$ cat src/rtl/ebus_diag_reader_if.sv
// ebus_diag_reader_if: front-end diagnostic read handshake bundle.
// The master side (front end) raises fe_req_h with a select code. The slave side
// (ebus_diag_reader) returns the captured EBUS word with fe_ack_h and reports
// activity on fe_busy_h.
interface ebus_diag_reader_if;
    logic        fe_req_h;
    logic [2:0]  fe_sel_h;
    logic        fe_ack_h;
    logic [35:0] fe_data_h;
    logic        fe_busy_h;

    modport master (
        output fe_req_h,
        output fe_sel_h,
        input  fe_ack_h,
        input  fe_data_h,
        input  fe_busy_h
    );

    modport slave (
        input  fe_req_h,
        input  fe_sel_h,
        output fe_ack_h,
        output fe_data_h,
        output fe_busy_h
    );
endinterface

$ cat src/rtl/ebus_diag_reader.sv
// ebus_diag_reader: diagnostic-side EBUS read initiator.
// A front-end request latches the diag select code and raises the read-function
// strobe one clock later. After SETTLE_CYC clocks the reader samples the 36-bit
// EBUS word, holds the strobe for HOLD_CYC more clocks, and then returns the word
// over a four-phase req/ack handshake.
// Optional feature: define EBUS_PARITY_EN to enable a sticky odd-parity check of
// the sampled word against ebus_dp_h. Without the macro, parity_err_h is tied low.
module ebus_diag_reader #(
    parameter int SETTLE_CYC = 4,
    parameter int HOLD_CYC   = 1
) (
    input  logic              clk_diag_h,
    input  logic              diag_reset_l,
    ebus_diag_reader_if.slave fe,
    output logic              diag_read_func_12x_h,
    output logic              diag_04_a_h,
    output logic              diag_05_a_h,
    output logic              diag_06_a_h,
    input  logic [35:0]       ebus_d_h,
    input  logic              ebus_dp_h,
    output logic              parity_err_h
);

    typedef enum logic [2:0] {
        IDLE,
        SETUP,
        SETTLE,
        SAMPLE,
        HOLD,
        ACK
    } state_t;

    state_t      state;
    logic [3:0]  count;
    logic [2:0]  sel_q;
    logic        strobe_q;
    logic        ack_q;
    logic        busy_q;
    logic [35:0] data_q;
    logic        accept_now;
    logic        capture_now;

    assign accept_now  = (state == IDLE) && fe.fe_req_h;
    assign capture_now = (state == SETTLE) && (count == 4'd1);

    assign fe.fe_ack_h          = ack_q;
    assign fe.fe_data_h         = data_q;
    assign fe.fe_busy_h         = busy_q;
    assign diag_read_func_12x_h = strobe_q;
    assign diag_04_a_h          = sel_q[2];
    assign diag_05_a_h          = sel_q[1];
    assign diag_06_a_h          = sel_q[0];

    // Read sequencer: select, strobe, settle, sample, hold, then handshake the word back.
    always_ff @(posedge clk_diag_h or negedge diag_reset_l) begin
        if (!diag_reset_l) begin
            state    <= IDLE;
            count    <= 4'd0;
            sel_q    <= 3'b000;
            strobe_q <= 1'b0;
            ack_q    <= 1'b0;
            busy_q   <= 1'b0;
            data_q   <= 36'd0;
        end else begin
            case (state)
                IDLE: begin
                    if (fe.fe_req_h) begin
                        sel_q  <= fe.fe_sel_h;
                        count  <= 4'(SETTLE_CYC);
                        busy_q <= 1'b1;
                        state  <= SETUP;
                    end
                end
                SETUP: begin
                    if (!fe.fe_req_h) begin
                        state    <= IDLE;
                        strobe_q <= 1'b0;
                        sel_q    <= 3'b000;
                        busy_q   <= 1'b0;
                    end else begin
                        strobe_q <= 1'b1;
                        state    <= SETTLE;
                    end
                end
                SETTLE: begin
                    if (capture_now) begin
                        data_q <= ebus_d_h;
                    end
                    if (!fe.fe_req_h) begin
                        state    <= IDLE;
                        strobe_q <= 1'b0;
                        sel_q    <= 3'b000;
                        busy_q   <= 1'b0;
                    end else if (capture_now) begin
                        state <= SAMPLE;
                    end else begin
                        count <= count - 4'd1;
                    end
                end
                SAMPLE: begin
                    count <= 4'(HOLD_CYC);
                    if (HOLD_CYC == 0) begin
                        strobe_q <= 1'b0;
                        sel_q    <= 3'b000;
                        ack_q    <= 1'b1;
                        state    <= ACK;
                    end else begin
                        state <= HOLD;
                    end
                end
                HOLD: begin
                    if (!fe.fe_req_h) begin
                        state    <= IDLE;
                        strobe_q <= 1'b0;
                        sel_q    <= 3'b000;
                        busy_q   <= 1'b0;
                    end else if (count <= 4'd1) begin
                        strobe_q <= 1'b0;
                        sel_q    <= 3'b000;
                        ack_q    <= 1'b1;
                        state    <= ACK;
                    end else begin
                        count <= count - 4'd1;
                    end
                end
                ACK: begin
                    if (!fe.fe_req_h) begin
                        ack_q  <= 1'b0;
                        busy_q <= 1'b0;
                        state  <= IDLE;
                    end
                end
                default: begin
                    state    <= IDLE;
                    strobe_q <= 1'b0;
                    sel_q    <= 3'b000;
                    ack_q    <= 1'b0;
                    busy_q   <= 1'b0;
                end
            endcase
        end
    end

`ifdef EBUS_PARITY_EN
    logic perr_q;

    // Sticky odd-parity check of the sampled word; a newly accepted request starts clean.
    always_ff @(posedge clk_diag_h or negedge diag_reset_l) begin
        if (!diag_reset_l) begin
            perr_q <= 1'b0;
        end else if (accept_now) begin
            perr_q <= 1'b0;
        end else if (capture_now && !(^{ebus_d_h, ebus_dp_h})) begin
            perr_q <= 1'b1;
        end
    end

    assign parity_err_h = perr_q;
`else
    logic unused_dp;
    logic unused_accept;
    assign unused_dp     = ebus_dp_h;
    assign unused_accept = accept_now;
    assign parity_err_h  = 1'b0;
`endif

endmodule

$ cat src/flat_wrapper.sv
// flat-port wrapper written by rule: the top's interface ports become plain ports
module ebus_diag_reader_flat 
#(
    parameter int SETTLE_CYC = 4,
    parameter int HOLD_CYC   = 1
)
  (clk_diag_h, diag_reset_l, diag_read_func_12x_h, diag_04_a_h, diag_05_a_h, diag_06_a_h, ebus_d_h, ebus_dp_h, parity_err_h, fe_fe_req_h, fe_fe_sel_h, fe_fe_ack_h, fe_fe_data_h, fe_fe_busy_h);
  ebus_diag_reader_if fe_i ();
  input  logic clk_diag_h;
  input  logic diag_reset_l;
  output logic diag_read_func_12x_h;
  output logic diag_04_a_h;
  output logic diag_05_a_h;
  output logic diag_06_a_h;
  input  logic [35:0] ebus_d_h;
  input  logic ebus_dp_h;
  output logic parity_err_h;
  input wire logic [$bits(fe_i.fe_req_h)-1:0] fe_fe_req_h;
  input wire logic [$bits(fe_i.fe_sel_h)-1:0] fe_fe_sel_h;
  output wire logic [$bits(fe_i.fe_ack_h)-1:0] fe_fe_ack_h;
  output wire logic [$bits(fe_i.fe_data_h)-1:0] fe_fe_data_h;
  output wire logic [$bits(fe_i.fe_busy_h)-1:0] fe_fe_busy_h;
  assign fe_i.fe_req_h = fe_fe_req_h;
  assign fe_i.fe_sel_h = fe_fe_sel_h;
  assign fe_fe_ack_h = fe_i.fe_ack_h;
  assign fe_fe_data_h = fe_i.fe_data_h;
  assign fe_fe_busy_h = fe_i.fe_busy_h;
  ebus_diag_reader #(.SETTLE_CYC(SETTLE_CYC), .HOLD_CYC(HOLD_CYC)) u_core (.clk_diag_h(clk_diag_h), .diag_reset_l(diag_reset_l), .fe(fe_i), .diag_read_func_12x_h(diag_read_func_12x_h), .diag_04_a_h(diag_04_a_h), .diag_05_a_h(diag_05_a_h), .diag_06_a_h(diag_06_a_h), .ebus_d_h(ebus_d_h), .ebus_dp_h(ebus_dp_h), .parity_err_h(parity_err_h));
endmodule
$ cat config.mk
export PLATFORM = ihp-sg13g2
export DESIGN_NAME = ebus_diag_reader_flat
export DESIGN_NICKNAME = d
export VERILOG_FILES = /design/src/rtl/ebus_diag_reader_if.sv /design/src/rtl/ebus_diag_reader.sv /design/src/flat_wrapper.sv
export SDC_FILE = /design/constraint.sdc
export NUM_CORES = 1
export LEC_CHECK = 0
export CAP_MARGIN = 20
export CORE_MARGIN = 30
export CORE_UTILIZATION = 50
export DETAILED_ROUTE_END_ITERATION = 8
export DONT_BUFFER_PORTS = 1
export GPL_TIMING_DRIVEN = 0
export PLACE_DENSITY = 0.76
export SLEW_MARGIN = 10
export SYNTH_ARGS = -nofsm -noshare
export SYNTH_HDL_FRONTEND = slang
export SYNTH_SLANG_ARGS = --single-unit
$ cat constraint.sdc
create_clock -name clk_diag_h -period 1 [get_ports clk_diag_h]
set_clock_uncertainty 0.05 [all_clocks]
set_input_delay 0.15 -clock clk_diag_h [delete_from_list [all_inputs] [get_ports clk_diag_h]]
set_output_delay 0.15 -clock clk_diag_h [all_outputs]
set_load 0.05 [all_outputs]
* Yosys cells after proc, flatten, opt, wreduce, memory -nomap -nowiden
Cells that the tools add are included.
Word-level totals: word-level logic and storage cells 74, register bits after elaboration 49
Operators by class: magnitude comparators 1, add/subtract/negate cells 1, multiplexer cells 28, reductions and logical operators 15, bitwise gates (word level) 4, eq/ne operators 18
Operator list (number):
- two-way mux 3 bit | 9
- two-way mux 4 bit | 5
- inequality test 2 bit (second input constant) | 9
- case mux 3 bit (6 select lines) | 1
- case mux 4 bit (4 select lines) | 1
- case mux 3 bit (4 select lines) | 1
- AND reduction 4 bit | 3
- OR reduction 4 bit | 2
- two-way mux 1 bit | 7
- equality test 3 x 2 -> 1 bit (second input constant) | 2
- equality test 3 bit (second input constant) | 2
- inequality test 3 x 2 -> 1 bit (second input constant) | 2
- case mux 1 bit (3 select lines) | 2
- AND reduction 3 bit | 2
- AND reduction 6 bit | 1
- equality test 4 x 1 -> 1 bit (second input constant) | 1
- less-or-equal comparator 4 x 1 -> 1 bit (second input constant) | 1
- inverter 1 bit | 4
- case mux 1 bit (4 select lines) | 1
- nonzero test 4 bit | 1
- OR reduction 2 bit | 2
- subtractor 4 x 1 -> 4 bit (second input constant) | 1
- equality test 3 x 1 -> 1 bit (second input constant) | 1
- zero test 3 bit | 1
- other kinds (5) | 5

* Logic depth before layout (Yosys ltp)
Gate-level depths: netlist of the first run.
depth after elaboration 5, depth in mapped cells 6

* Worst setup path after synthesis of the first run
OpenSTA, ideal clock, no wires.
path type reg2reg, start register u_core.count[1], end register u_core.data_q[0], in the netlist u_core.fe.fe_data_h[0], data required time 0.829 ns, arrival 0.828 ns, slack 0.002 ns, cell stages (with the launch flop) 6, path through dfrbpq_1 nor3_2 nand4_1 buf_4 buf_16 mux2_1
Between the ends: cells in the longest elaborated chain, start to end 3
RTL lines:
- start, declared | line ebus_diag_reader.sv:34 | logic [3:0] count;
- start signal, assigned | line ebus_diag_reader.sv:69 | count <= 4'(SETTLE_CYC);
- start signal, assigned | line ebus_diag_reader.sv:97 | count <= count - 4'd1;
- start signal, assigned | line ebus_diag_reader.sv:101 | count <= 4'(HOLD_CYC);
- equality test 4 x 1 -> 1 bit | line ebus_diag_reader.sv:44 | assign capture_now = (state == SETTLE) && (count == 4'd1);
- logical AND 1 bit | line ebus_diag_reader.sv:44
- AND reduction 2 bit (no line)
- end signal, assigned | line ebus_diag_reader.sv:87 | data_q <= ebus_d_h;
- end, declared | line ebus_diag_reader.sv:39 | logic [35:0] data_q;
Every way passes these cells. A chain may end at the register's enable or synchronous reset.

* Worst setup path after layout of the first run
start register u_core.state[2], end register u_core.data_q[27], in the netlist u_core.fe.fe_data_h[27]
Between the ends: cells in the longest elaborated chain, start to end 3
RTL lines:
- start, declared | line ebus_diag_reader.sv:33 | state_t state;
- start signal, assigned | line ebus_diag_reader.sv:57 | state <= IDLE;
- start signal, assigned | line ebus_diag_reader.sv:71 | state <= SETUP;
- start signal, assigned | line ebus_diag_reader.sv:76 | state <= IDLE;
- equality test 3 x 2 -> 1 bit (*) | line ebus_diag_reader.sv:44, ebus_diag_reader.sv:65
- logical AND 1 bit | line ebus_diag_reader.sv:44
- AND reduction 2 bit (no line) (*)
Every way passes the cells marked *; elsewhere a longest branch is shown, timed or not.

==> run summary, run 1 <==
====================================================================================================
Violations in the final reports                                                         setup timing
Number of antenna violations at the first check in global routing                                  0
Post-route fraction of the period consumed by the critical path                                 114%
Launching element type of the critical path                                                     flop
Internal power component                                                                     5520 µW
Total nets after synthesis                                                                       238
Proportion of power drawn by flip-flops and latches                                            65.7%
Count of final max-slew check failures                                                             0
Number of cell rows                                                                               24
Max-slew headroom                                                                              88.8%
Most frequent standard cell in the layout excluding fill and tap cells                  sg13g2_dfrbpq_1
MaxCap Viol Count                                                                                  0
Clock tree root driver cell                                                             sg13g2_buf_4
Part of the total power dissipated in combinational logic                                      25.1%
Transition time at the pin with the least slew margin                                       0.280 ns
Aggregate global-route resource usage                                                          6.20%
Net Sw Frac                                                                                    36.7%
Leak                                                                                        0.215 µW
Reg-to-reg endpoint                                                                     u_core.fe.fe_data_h[27]
Commonest cells after routing, fill and taps aside                                      sg13g2_dfrbpq_1 (43), sg13g2_dlygate4sd3_1 (41), sg13g2_mux2_1 (36)
Worst hold endpoint                                                                     u_core.fe.fe_data_h[27]
Final min period                                                                             1.14 ns
Clock network power share                                                                       9.2%
Net load switching power                                                                     3200 µW
Total clock buffers created by CTS                                                                 9
Width of the die                                                                              151 µm
Latest clock arrival within the worst-skew pair                                              0.23 ns
Worst-case register-to-register setup slack                                                 -0.14 ns
Number of port buffers                                                                             0
Highest achievable clock rate                                                                878 MHz
Clock-pin slew reported for the worst setup and hold paths after clock tree synthesis        0.05 ns
Vert. Die Dim                                                                                 151 µm
Cell type with the highest aggregate area in the netlist                                sg13g2_dfrbpq_1
Worst Path Required                                                                          1.06 ns
Deepest level of the CTS H-tree                                                                    3
Distinct cell type count of the synthesized netlist                                               27
Result of the run                                                                       finished, violations left
Beginning of the worst register-to-register path                                        u_core.state[2]
Final number of setup-violating endpoints                                                         44
Yosys synthesis warning count                                                                      1
Initial cell density of the core                                                               50.7%
Wire length of the first global-routing pass                                                15400 µm
Share of post-route cells with drive strength above 1                                          21.8%
Largest net degree at the start of global routing                                                 21
Area added between synthesis and finish                                                        39.9%
Total negative setup slack                                                                  -4.33 ns
Net total in the final layout                                                                    332
Arrival time at the worst endpoint                                                           1.19 ns
Detailed-route wire length per cell                                                          37.5 µm
Mapped Area                                                                              0.00417 mm²
DIE AREA                                                                                  0.0229 mm²
Core Footprint                                                                           0.00823 mm²
Sequential fraction of the synthesis area                                                      57.5%
Number of standard cells after synthesis                                                         195
Hold path start                                                                         ebus_d_h[27]
Routed Antenna Nets                                                                                0
N_taps                                                                                             0
CTS tree                                                                                       built
Number of cells on the worst hold path                                                             1
Residual DRC                                                                                       0
Worst-case reg-to-reg path depth                                                                   8
Buffers from clock root to sink, at most                                                           2
TritonCTS sink count                                                                              49
Worst setup EP type                                                                             flop
Wirelength, routed                                                                          11000 µm
Worst hold path type                                                                    input port to flop
Io pins                                                                                           86
Number of failing hold endpoints at the final stage                                                0
GRT overflow                                                                                       0
Vias after detailed routing                                                                     1913
Global placer's final weighted congestion                                                      0.527
RSZ-0062 raised after global routing                                                            true
Worst slack at placement                                                                   -0.766 ns
Total of flip-flops plus latches after synthesis                                                  49
Power density relative to cell area                                                      1490 mW/mm²
Category of the most critical setup path                                                flop to flop
Number of diodes                                                                                   0
Via count of the first global-routing pass                                                      1869
Max-fanout violation count                                                                         0
Area share of the leading cell type in the synthesized netlist                                 57.5%
Number of DRC markers in iteration 0                                                             111
Post-detail-place hpwl                                                                       6820 µm
Largest cells by area after synthesis                                                   sg13g2_dfrbpq_1 (57%), sg13g2_mux2_1 (16%), sg13g2_o21ai_1 (3.5%)
Post-Synthesis Mean Instance Area                                                           21.4 µm²
Worst supply voltage drop on vdd                                                            0.0147 V
Via/cell ratio                                                                                  6.51
Min setup slack post-route                                                                 -0.139 ns
Critical path fanouts, max                                                                         5
Drt first pass iters                                                                               4
====================================================================================================
[synth_stat cells, drive strengths merged]
cell / instances
nor2b: 7
nand3b: 1
or3: 3
inv: 8
a21oi: 11
xnor2: 1
buf: 13
and2: 1
nand4: 5
mux2: 36
a221oi: 5
dfrbpq: 49
nand3: 3
nand2: 13
nor3: 3
tielo: 1
a22oi: 3
nand2b: 4
a21o: 2
or2: 2
o21ai: 16
nor2: 8
[routing by layer]
layer / track usage [%] / vias to the layer above / wire length, µm
Metal2: 18.3 / 904 / 6610
Metal3: 7.71 / 87 / 3910
Metal1: - / 922 / -
Metal5: 0 / - / 0
Metal4: 0.0581 / 0 / 491
[cell type report]
class | instances | area, µm²
clock inverters | 7 | 38.1
inverters | 8 | 43.5
plain buffers | 10 | 232
multi-input cells | 124 | 1550
clock buffers | 9 | 131
tie cells | 1 | 7.26
flip-flops and latches | 49 | 2410
repair buffers | 86 | 1430
fillers | 321 | 2390
[worst max path at each step]
stage / end / startpoint
floorplan: u_core.fe.fe_data_h[0] / u_core.count[1]
finish: u_core.fe.fe_data_h[27] / u_core.state[2]
global placement: u_core.fe.fe_data_h[9] / u_core.count[2]
detailed placement: u_core.fe.fe_data_h[13] / u_core.state[2]
global route: u_core.fe.fe_data_h[35] / u_core.state[2]
CTS: u_core.fe.fe_data_h[13] / u_core.state[2]
[power by group through the flow]
stage | clock network, µW | logic, µW | registers, µW
after floorplan | 0 | 1120 | 5510
after global placement | 0 | 1290 | 5780
after detailed placement | 0 | 1380 | 5790
after CTS | 815 | 1840 | 5760
after global routing | 879 | 2340 | 5840
final | 800 | 2190 | 5730
[cell families after synthesis]
logic type	share of synthesized area, %
and+or+nand+nor	10.8
buffers and inverters	6.56
xor gates and xnor gates	0.348
DFF	57.5
AOI/OAI and AO/OA	8.99
muxes	15.6
other	0.174
[critical path, cell delays in order (launching register included)]
cell and delay, ns:
sg13g2_dfrbpq_2 0.20, sg13g2_buf_8 0.08, sg13g2_nor2b_2 0.06, sg13g2_nand4_1 0.13, sg13g2_buf_4 0.12, sg13g2_buf_16 0.08, sg13g2_buf_2 0.08, sg13g2_buf_8 0.08
sg13g2_mux2_1 0.14
[state kept, by name, indices dropped and copies added, names as in the netlist]
register	cells
u_core.diag_read_func_12x_h	1
u_core.fe.fe_data_h	36
u_core.fe.fe_ack_h	1
u_core.sel_q	3
u_core.count	4
u_core.fe.fe_busy_h	1
u_core.state	3
[metrics by stage]
step | power [µW] | cells | hold slack, ns | util [%] | cell area [µm²]
global placement | 7070 | 195 | 0.200 | 50.7 | 4170
global route | 9050 | 294 | 0.00284 | 70.9 | 5840
detailed placement | 7170 | 206 | 0.205 | 51.7 | 4250
CTS | 8420 | 279 | 0.000906 | 67.2 | 5530
floorplan | 6640 | 195 | 0.196 | - | 4170
finish | 8720 | 294 | 0.0202 | 70.9 | 5840
[repair_timing]
item,in CTS,in global routing
hold buffers,39,2
endpoints found under the hold margin,56,2
setup buffers,21,7
resized for setup,51,28
pin swaps,12,13
setup endpoints to repair,48,67
Power figures use the tool's default switching activity.
==> inputs of run 2 (changes only) <==
==> constraint.sdc (replaced) <==
create_clock -name clk_diag_h -period 1 [get_ports clk_diag_h]
set_clock_uncertainty 0.05 [all_clocks]
set_input_delay 0.05 -clock clk_diag_h [delete_from_list [all_inputs] [get_ports clk_diag_h]]
set_output_delay 0.05 -clock clk_diag_h [all_outputs]
set_load 0.05 [all_outputs]
==> run 2 against run 1 <==
Net effect: first-iteration DRC count grew 20%; design area shrank 0.96%; die area is the same; maximum frequency grew 0.15%; critical path type unchanged; the run ends with hold timing, setup timing unresolved; core utilization shrank 0.68 points.
==> run summary, run 2 (synthesis results as in run 1) <==
====================================================================================================
Critical path fanouts, max                                                                         8
Via count of the first global-routing pass                                                      1888
Final number of setup-violating endpoints                                                         42
Minimum hold slack                                                                         -0.132 ns
MaxCap Viol Count                                                                                  0
N_taps                                                                                             0
Worst-case register-to-register setup slack                                                 -0.14 ns
Launching element type of the critical path                                                     flop
Net Sw Frac                                                                                    36.7%
Most frequent standard cell in the layout excluding fill and tap cells                  sg13g2_dfrbpq_1
Deepest level of the CTS H-tree                                                                    3
Clock tree root driver cell                                                             sg13g2_buf_4
Io pins                                                                                           86
Aggregate global-route resource usage                                                          6.07%
Width of the die                                                                              151 µm
Register cell area after layout                                                          0.00241 mm²
Count of buffer and inverter cells on the critical path                                            4
Number of antenna violations at the first check in global routing                                  0
Leak                                                                                        0.217 µW
CTS tree                                                                                       built
Number of failing hold endpoints at the final stage                                               49
Vias after detailed routing                                                                     1881
Worst Path Required                                                                          1.05 ns
Net load switching power                                                                     3170 µW
Worst hold path type                                                                    input port to asynchronous set/reset pin
Via/cell ratio                                                                                  6.53
Final min period                                                                             1.14 ns
Vert. Die Dim                                                                                 151 µm
Worst stage delay on the critical path                                                       0.20 ns
Post-route fraction of the period consumed by the critical path                                 114%
Metal3 routed wirelength                                                                     3780 µm
Violations in the final reports                                                         hold timing, setup timing
Commonest cells after routing, fill and taps aside                                      sg13g2_dfrbpq_1 (43), sg13g2_dlygate4sd3_1 (40), sg13g2_mux2_1 (36)
TritonCTS sink count                                                                              49
Core Footprint                                                                           0.00823 mm²
Clock-pin slew reported for the worst setup and hold paths after clock tree synthesis        0.05 ns
Number of DRC markers in iteration 0                                                             133
Worst setup EP type                                                                             flop
Cell class contributing the biggest share of worst-path delay                           buffers and inverters
Layout Utilization                                                                             70.3%
Net total in the final layout                                                                    326
Worst supply voltage drop on vdd                                                            0.0160 V
Metal2 wire length                                                                           6450 µm
Internal power component                                                                     5480 µW
Min setup slack post-route                                                                 -0.137 ns
Latest clock arrival within the worst-skew pair                                              0.23 ns
Category of the most critical setup path                                                flop to flop
Cell breakdown of the critical path                                                     nor3_2 > nand4_1 > buf_4 > buf_16 > buf_16 > buf_16 > mux2_1
Share of post-route cells with drive strength above 1                                          20.5%
Power density relative to cell area                                                      1500 mW/mm²
Cells after DPL                                                                                  206
Number of diodes                                                                                   0
Highest achievable clock rate                                                                879 MHz
Hold buffers post-CTS                                                                             40
RSZ-0062 raised after global routing                                                            true
Max-fanout violation count                                                                         0
Uppermost layer routed                                                                        Metal5
Number of cell rows                                                                               24
Multi-input gate area in the final layout                                                0.00154 mm²
Post-detail-place hpwl                                                                       6820 µm
Fillcell total                                                                                   320
Metal4 wire length                                                                            351 µm
GRT overflow                                                                                       0
Global placer's final weighted congestion                                                      0.527
Drt first pass iters                                                                               4
Max reg flops                                                                                     36
Part of the total power dissipated in combinational logic                                      24.4%
Overall power after layout                                                                   8650 µW
Arrival time at the worst endpoint                                                           1.19 ns
Result of the run                                                                       finished, violations left
Number of port buffers                                                                             0
Clock network power share                                                                       9.3%
Buffers from clock root to sink, at most                                                           2
Area added between synthesis and finish                                                        38.5%
Routed Antenna Nets                                                                                0
DIE AREA                                                                                  0.0229 mm²
Most frequent cell on the critical path                                                 sg13g2_buf_16
Count of final max-slew check failures                                                             0
Transition time at the pin with the least slew margin                                       0.279 ns
Max-slew headroom                                                                              88.9%
Residual DRC                                                                                       0
Cell at the slowest stage of the critical path                                          sg13g2_dfrbpq_2
Total clock buffers created by CTS                                                                 9
Final Instance Count excl. Fillers                                                               288
Largest net degree at the start of global routing                                                 50
Wire length of the first global-routing pass                                                15200 µm
Proportion of power drawn by flip-flops and latches                                            66.4%
Initial cell density of the core                                                               50.7%
Detailed-route wire length per cell                                                          36.8 µm
Wirelength, routed                                                                          10600 µm
====================================================================================================
[run 2: cell types whose count changed in the layout (fill, tap and decap cells not counted), sizes merged]
cell	previous run	this run
buf	64	59
dlygate4sd3	41	40
[run 2: cell type report]
type | instances | area share, %
plain buffers | 10 | 4.27
clock buffers | 9 | 2.26
clock inverters | 7 | 0.659
inverters | 8 | 0.847
multi-input cells | 124 | 26.6
flip-flops and latches | 49 | 41.7
tie cells | 1 | 0.126
repair buffers | 80 | 23.5
[run 2: metal layers]
| metal | track usage (%) | up-vias |
|---|---|---|
| Metal1 | - | 907 |
| Metal2 | 17.7 | 902 |
| Metal3 | 7.71 | 68 |
| Metal4 | 0.0581 | 4 |
| Metal5 | 0 | - |
[run 2: per-stage QoR]
step | hold WS, ns | worst slack (ns) | setup TNS [ns] | area (µm²)
2_1_floorplan | 0.0956 | 0.00166 | 0 | 4170
3_3_place_gp | 0.100 | -0.132 | -4.13 | 4170
3_5_place_dp | 0.105 | -0.766 | -24.00 | 4250
4_1_cts | -0.118 | -0.147 | -4.94 | 5550
5_1_grt | -0.121 | -0.178 | -5.94 | 5780
6_report | -0.132 | -0.137 | -3.96 | 5780
[run 2: worst reg2reg max path: cells and delay by family, from the launching register on]
kind / cells / stage delay [ns]
buffers and inverters: 4 / 0.36
and+or+nand+nor: 2 / 0.26
DFF: 1 / 0.20
muxes: 1 / 0.15
[run 2: worst paths after layout]
path                                       from                 endpoint  cells after the start
worst max-delay path            u_core.count[2]  u_core.fe.fe_data_h[23]                      7
worst min-delay path               diag_reset_l  u_core.fe.fe_data_h[13]                      0
worst max register to register  u_core.count[2]  u_core.fe.fe_data_h[23]                      7
worst min register to register  u_core.count[3]          u_core.count[3]                      3
max in group asynchronous          diag_reset_l   u_core.fe.fe_data_h[5]                      0
min in group clk_diag_h          fe_fe_sel_h[1]          u_core.sel_q[1]                      3
[run 2: power groups by stage]
stage                     logic, µW  registers, µW  clock network [µW]
after floorplan                1120           5510                   0
after global placement         1290           5780                   0
after detailed placement       1380           5790                   0
after CTS                      1820           5760                 815
after global routing           2260           5860                 881
final                          2110           5740                 803
[run 2: repair_timing]
action | in CTS | in global routing
hold endpoints to repair | 90 | 49
setup buffers | 21 | 13
resized for setup | 51 | 32
pin swaps | 12 | 15
setup endpoints to repair | 48 | 48
cloned | 0 | 0
==> inputs of run 3 (changes only) <==
--- a/config.mk
+++ b/config.mk
@@ -6,12 +6,11 @@
 export NUM_CORES = 1
 export LEC_CHECK = 0
 export CAP_MARGIN = 20
-export CORE_MARGIN = 30
-export CORE_UTILIZATION = 50
+export CORE_UTILIZATION = 35
 export DETAILED_ROUTE_END_ITERATION = 8
 export DONT_BUFFER_PORTS = 1
 export GPL_TIMING_DRIVEN = 0
-export PLACE_DENSITY = 0.76
+export PLACE_DENSITY = 0.58
 export SLEW_MARGIN = 10
 export SYNTH_ARGS = -nofsm -noshare
 export SYNTH_HDL_FRONTEND = slang
==> run 3 against run 2 <==
Net effect: the run still ends with hold timing, setup timing unresolved; via count shrank 6.1%; sequential power shrank 1%; register-to-register slack gained 0.03 ns; design area shrank 1.5%; clock-buffer cell count is the same; first-iteration DRC count grew 11%; sequential share of layout area grew 0.62 points.
==> run summary, run 3 (synthesis results as in run 1) <==
====================================================================================================
Fillcell total                                                                                   624
Worst hold path type                                                                    input port to asynchronous set/reset pin
Wirelength, routed                                                                           8680 µm
CTS tree                                                                                       built
Minimum hold slack                                                                         -0.137 ns
DIE AREA                                                                                  0.0208 mm²
Final number of setup-violating endpoints                                                         43
Cell breakdown of the critical path                                                     nor3_2 > nand4_1 > buf_4 > buf_16 > buf_16 > buf_16 > mux2_1
Number of failing hold endpoints at the final stage                                               49
Worst stage delay on the critical path                                                       0.20 ns
Number of cell rows                                                                               28
Category of the most critical setup path                                                flop to flop
Count of final max-slew check failures                                                             0
TritonCTS sink count                                                                              49
Buffers from clock root to sink, at most                                                           2
Initial cell density of the core                                                               36.4%
Worst Path Required                                                                          1.06 ns
Net total in the final layout                                                                    325
Io pins                                                                                           86
Launching element type of the critical path                                                     flop
Share of post-route cells with drive strength above 1                                          19.2%
Start point of the critical path                                                        u_core.count[2]
Cell class contributing the biggest share of worst-path delay                           buffers and inverters
Highest achievable clock rate                                                                903 MHz
Arrival time at the worst endpoint                                                           1.17 ns
Layout Utilization                                                                             49.6%
Residual DRC                                                                                       0
Most frequent cell on the critical path                                                 sg13g2_buf_16
Number of diodes                                                                                   0
Power density relative to cell area                                                      1490 mW/mm²
Beginning of the worst register-to-register path                                        u_core.count[2]
Post-route fraction of the period consumed by the critical path                                 111%
Leak                                                                                        0.415 µW
Critical path fanouts, max                                                                         8
Clock-pin slew reported for the worst setup and hold paths after clock tree synthesis        0.05 ns
Max-fanout violation count                                                                         0
Post-place instance area                                                                 0.00425 mm²
Largest net degree at the start of global routing                                                 50
Hold buffers post-CTS                                                                             41
Count of buffer and inverter cells on the critical path                                            4
Transition time at the pin with the least slew margin                                       0.275 ns
Width of the die                                                                              144 µm
Wire length of the first global-routing pass                                                13700 µm
Global placer's final weighted congestion                                                      0.513
Vert. Die Dim                                                                                 144 µm
Area added between synthesis and finish                                                        36.5%
Drt first pass iters                                                                               4
Latest clock arrival within the worst-skew pair                                              0.23 ns
Cell at the slowest stage of the critical path                                          sg13g2_dfrbpq_2
MaxCap Viol Count                                                                                  0
Total clock buffers created by CTS                                                                 9
Via count of the first global-routing pass                                                      1906
Aggregate global-route resource usage                                                          5.81%
RSZ-0062 raised after global routing                                                            true
Result of the run                                                                       finished, violations left
Via/cell ratio                                                                                  6.15
Max-slew headroom                                                                              89.0%
Core Footprint                                                                            0.0115 mm²
Post-route cell area                                                                     0.00570 mm²
Detailed-route wire length per cell                                                          30.2 µm
GRT overflow                                                                                       0
Routed Antenna Nets                                                                                0
Number of antenna violations at the first check in global routing                                  0
Most frequent standard cell in the layout excluding fill and tap cells                  sg13g2_dfrbpq_1
Max reg flops                                                                                     36
N_taps                                                                                             0
Violations in the final reports                                                         hold timing, setup timing
Vias after detailed routing                                                                     1766
Post-detail-place hpwl                                                                       5840 µm
Commonest cells after routing, fill and taps aside                                      sg13g2_dfrbpq_1 (43), sg13g2_dlygate4sd3_1 (41), sg13g2_mux2_1 (36)
Worst setup EP type                                                                             flop
Number of port buffers                                                                             0
Number of DRC markers in iteration 0                                                             148
Worst supply voltage drop on vdd                                                            0.0114 V
Final min period                                                                             1.11 ns
Min setup slack post-route                                                                 -0.108 ns
Clock tree root driver cell                                                             sg13g2_buf_4
Deepest level of the CTS H-tree                                                                    3
====================================================================================================
-- run 3: changes by cell type in the layout (fill, tap and decap cells not counted), moves of 2 or more --
| cell | delta |
|---|---|
| sg13g2_buf_16 | -2 |
| sg13g2_nor2_2 | -2 |
| sg13g2_inv_1 | +3 |
| sg13g2_inv_2 | -3 |
| sg13g2_nor2_1 | +2 |
-- run 3: worst reg2reg max path, stage delays in order, from the launching register on --
cell             delay [ns]
sg13g2_dfrbpq_2        0.20
sg13g2_nor3_2          0.12
sg13g2_nand4_1         0.14
sg13g2_buf_4           0.12
sg13g2_buf_16          0.08
sg13g2_buf_16          0.07
sg13g2_buf_16          0.07
sg13g2_mux2_1          0.13
-- run 3: timing repair --
action | in CTS | in global routing
cloned | 0 | 0
resized for setup | 43 | 26
setup endpoints to repair | 48 | 46
setup buffers | 14 | 15
pin swaps | 6 | 16
hold endpoints to repair | 90 | 49
-- run 3: area by class of cell --
cell class	count	area, µm²	share of cell area [%]
inverter	8	43.5	0.764
tie	1	7.26	0.127
clock buffer	9	131	2.29
buffer	11	240	4.20
sequential	49	2410	42.3
multi-input combinational	124	1540	27.0
timing repair buffer	78	1290	22.6
clock inverter	7	38.1	0.669
-- run 3: layer usage --
| layer | routed length, µm | GRT usage, % | share of wire, % | vias up |
|---|---|---|---|---|
| Metal5 | 0 | 0 | 0 | - |
| Metal4 | 108 | 0 | 1.2 | 0 |
| Metal1 | - | - | - | 909 |
| Metal2 | 4560 | 14.4 | 53 | 830 |
| Metal3 | 4010 | 9.39 | 46 | 27 |
-- run 3: final timing paths --
check	cells after the start	end	slack (ns)
max	7	u_core.fe.fe_data_h[3]	-0.11
min	0	u_core.state[1]	-0.14
max reg2reg	7	u_core.fe.fe_data_h[3]	-0.11
min reg2reg	3	u_core.count[3]	0.32
max in group asynchronous	0	u_core.fe.fe_data_h[25]	0.99
min in group clk_diag_h	4	u_core.state[1]	0.11
-- run 3: per-stage QoR --
| stage | total power [µW] | cells | setup WS, ns | hold WS [ns] | TNS [ns] |
|---|---|---|---|---|---|
| floorplan | 6640 | 195 | 0.00166 | 0.0956 | 0 |
| global placement | 7040 | 195 | -0.150 | 0.103 | -5.05 |
| detailed placement | 7100 | 206 | -0.778 | 0.102 | -25.35 |
| CTS | 8280 | 275 | -0.124 | -0.130 | -3.84 |
| global route | 8910 | 287 | -0.178 | -0.151 | -6.10 |
| finish | 8510 | 287 | -0.108 | -0.137 | -3.21 |
-- run 3: where the power goes --
part           total, µW  switching [µW]  internal, µW
Combinational       2050             813          1240
Sequential          5660            1760          3900
Clock                801             448           353
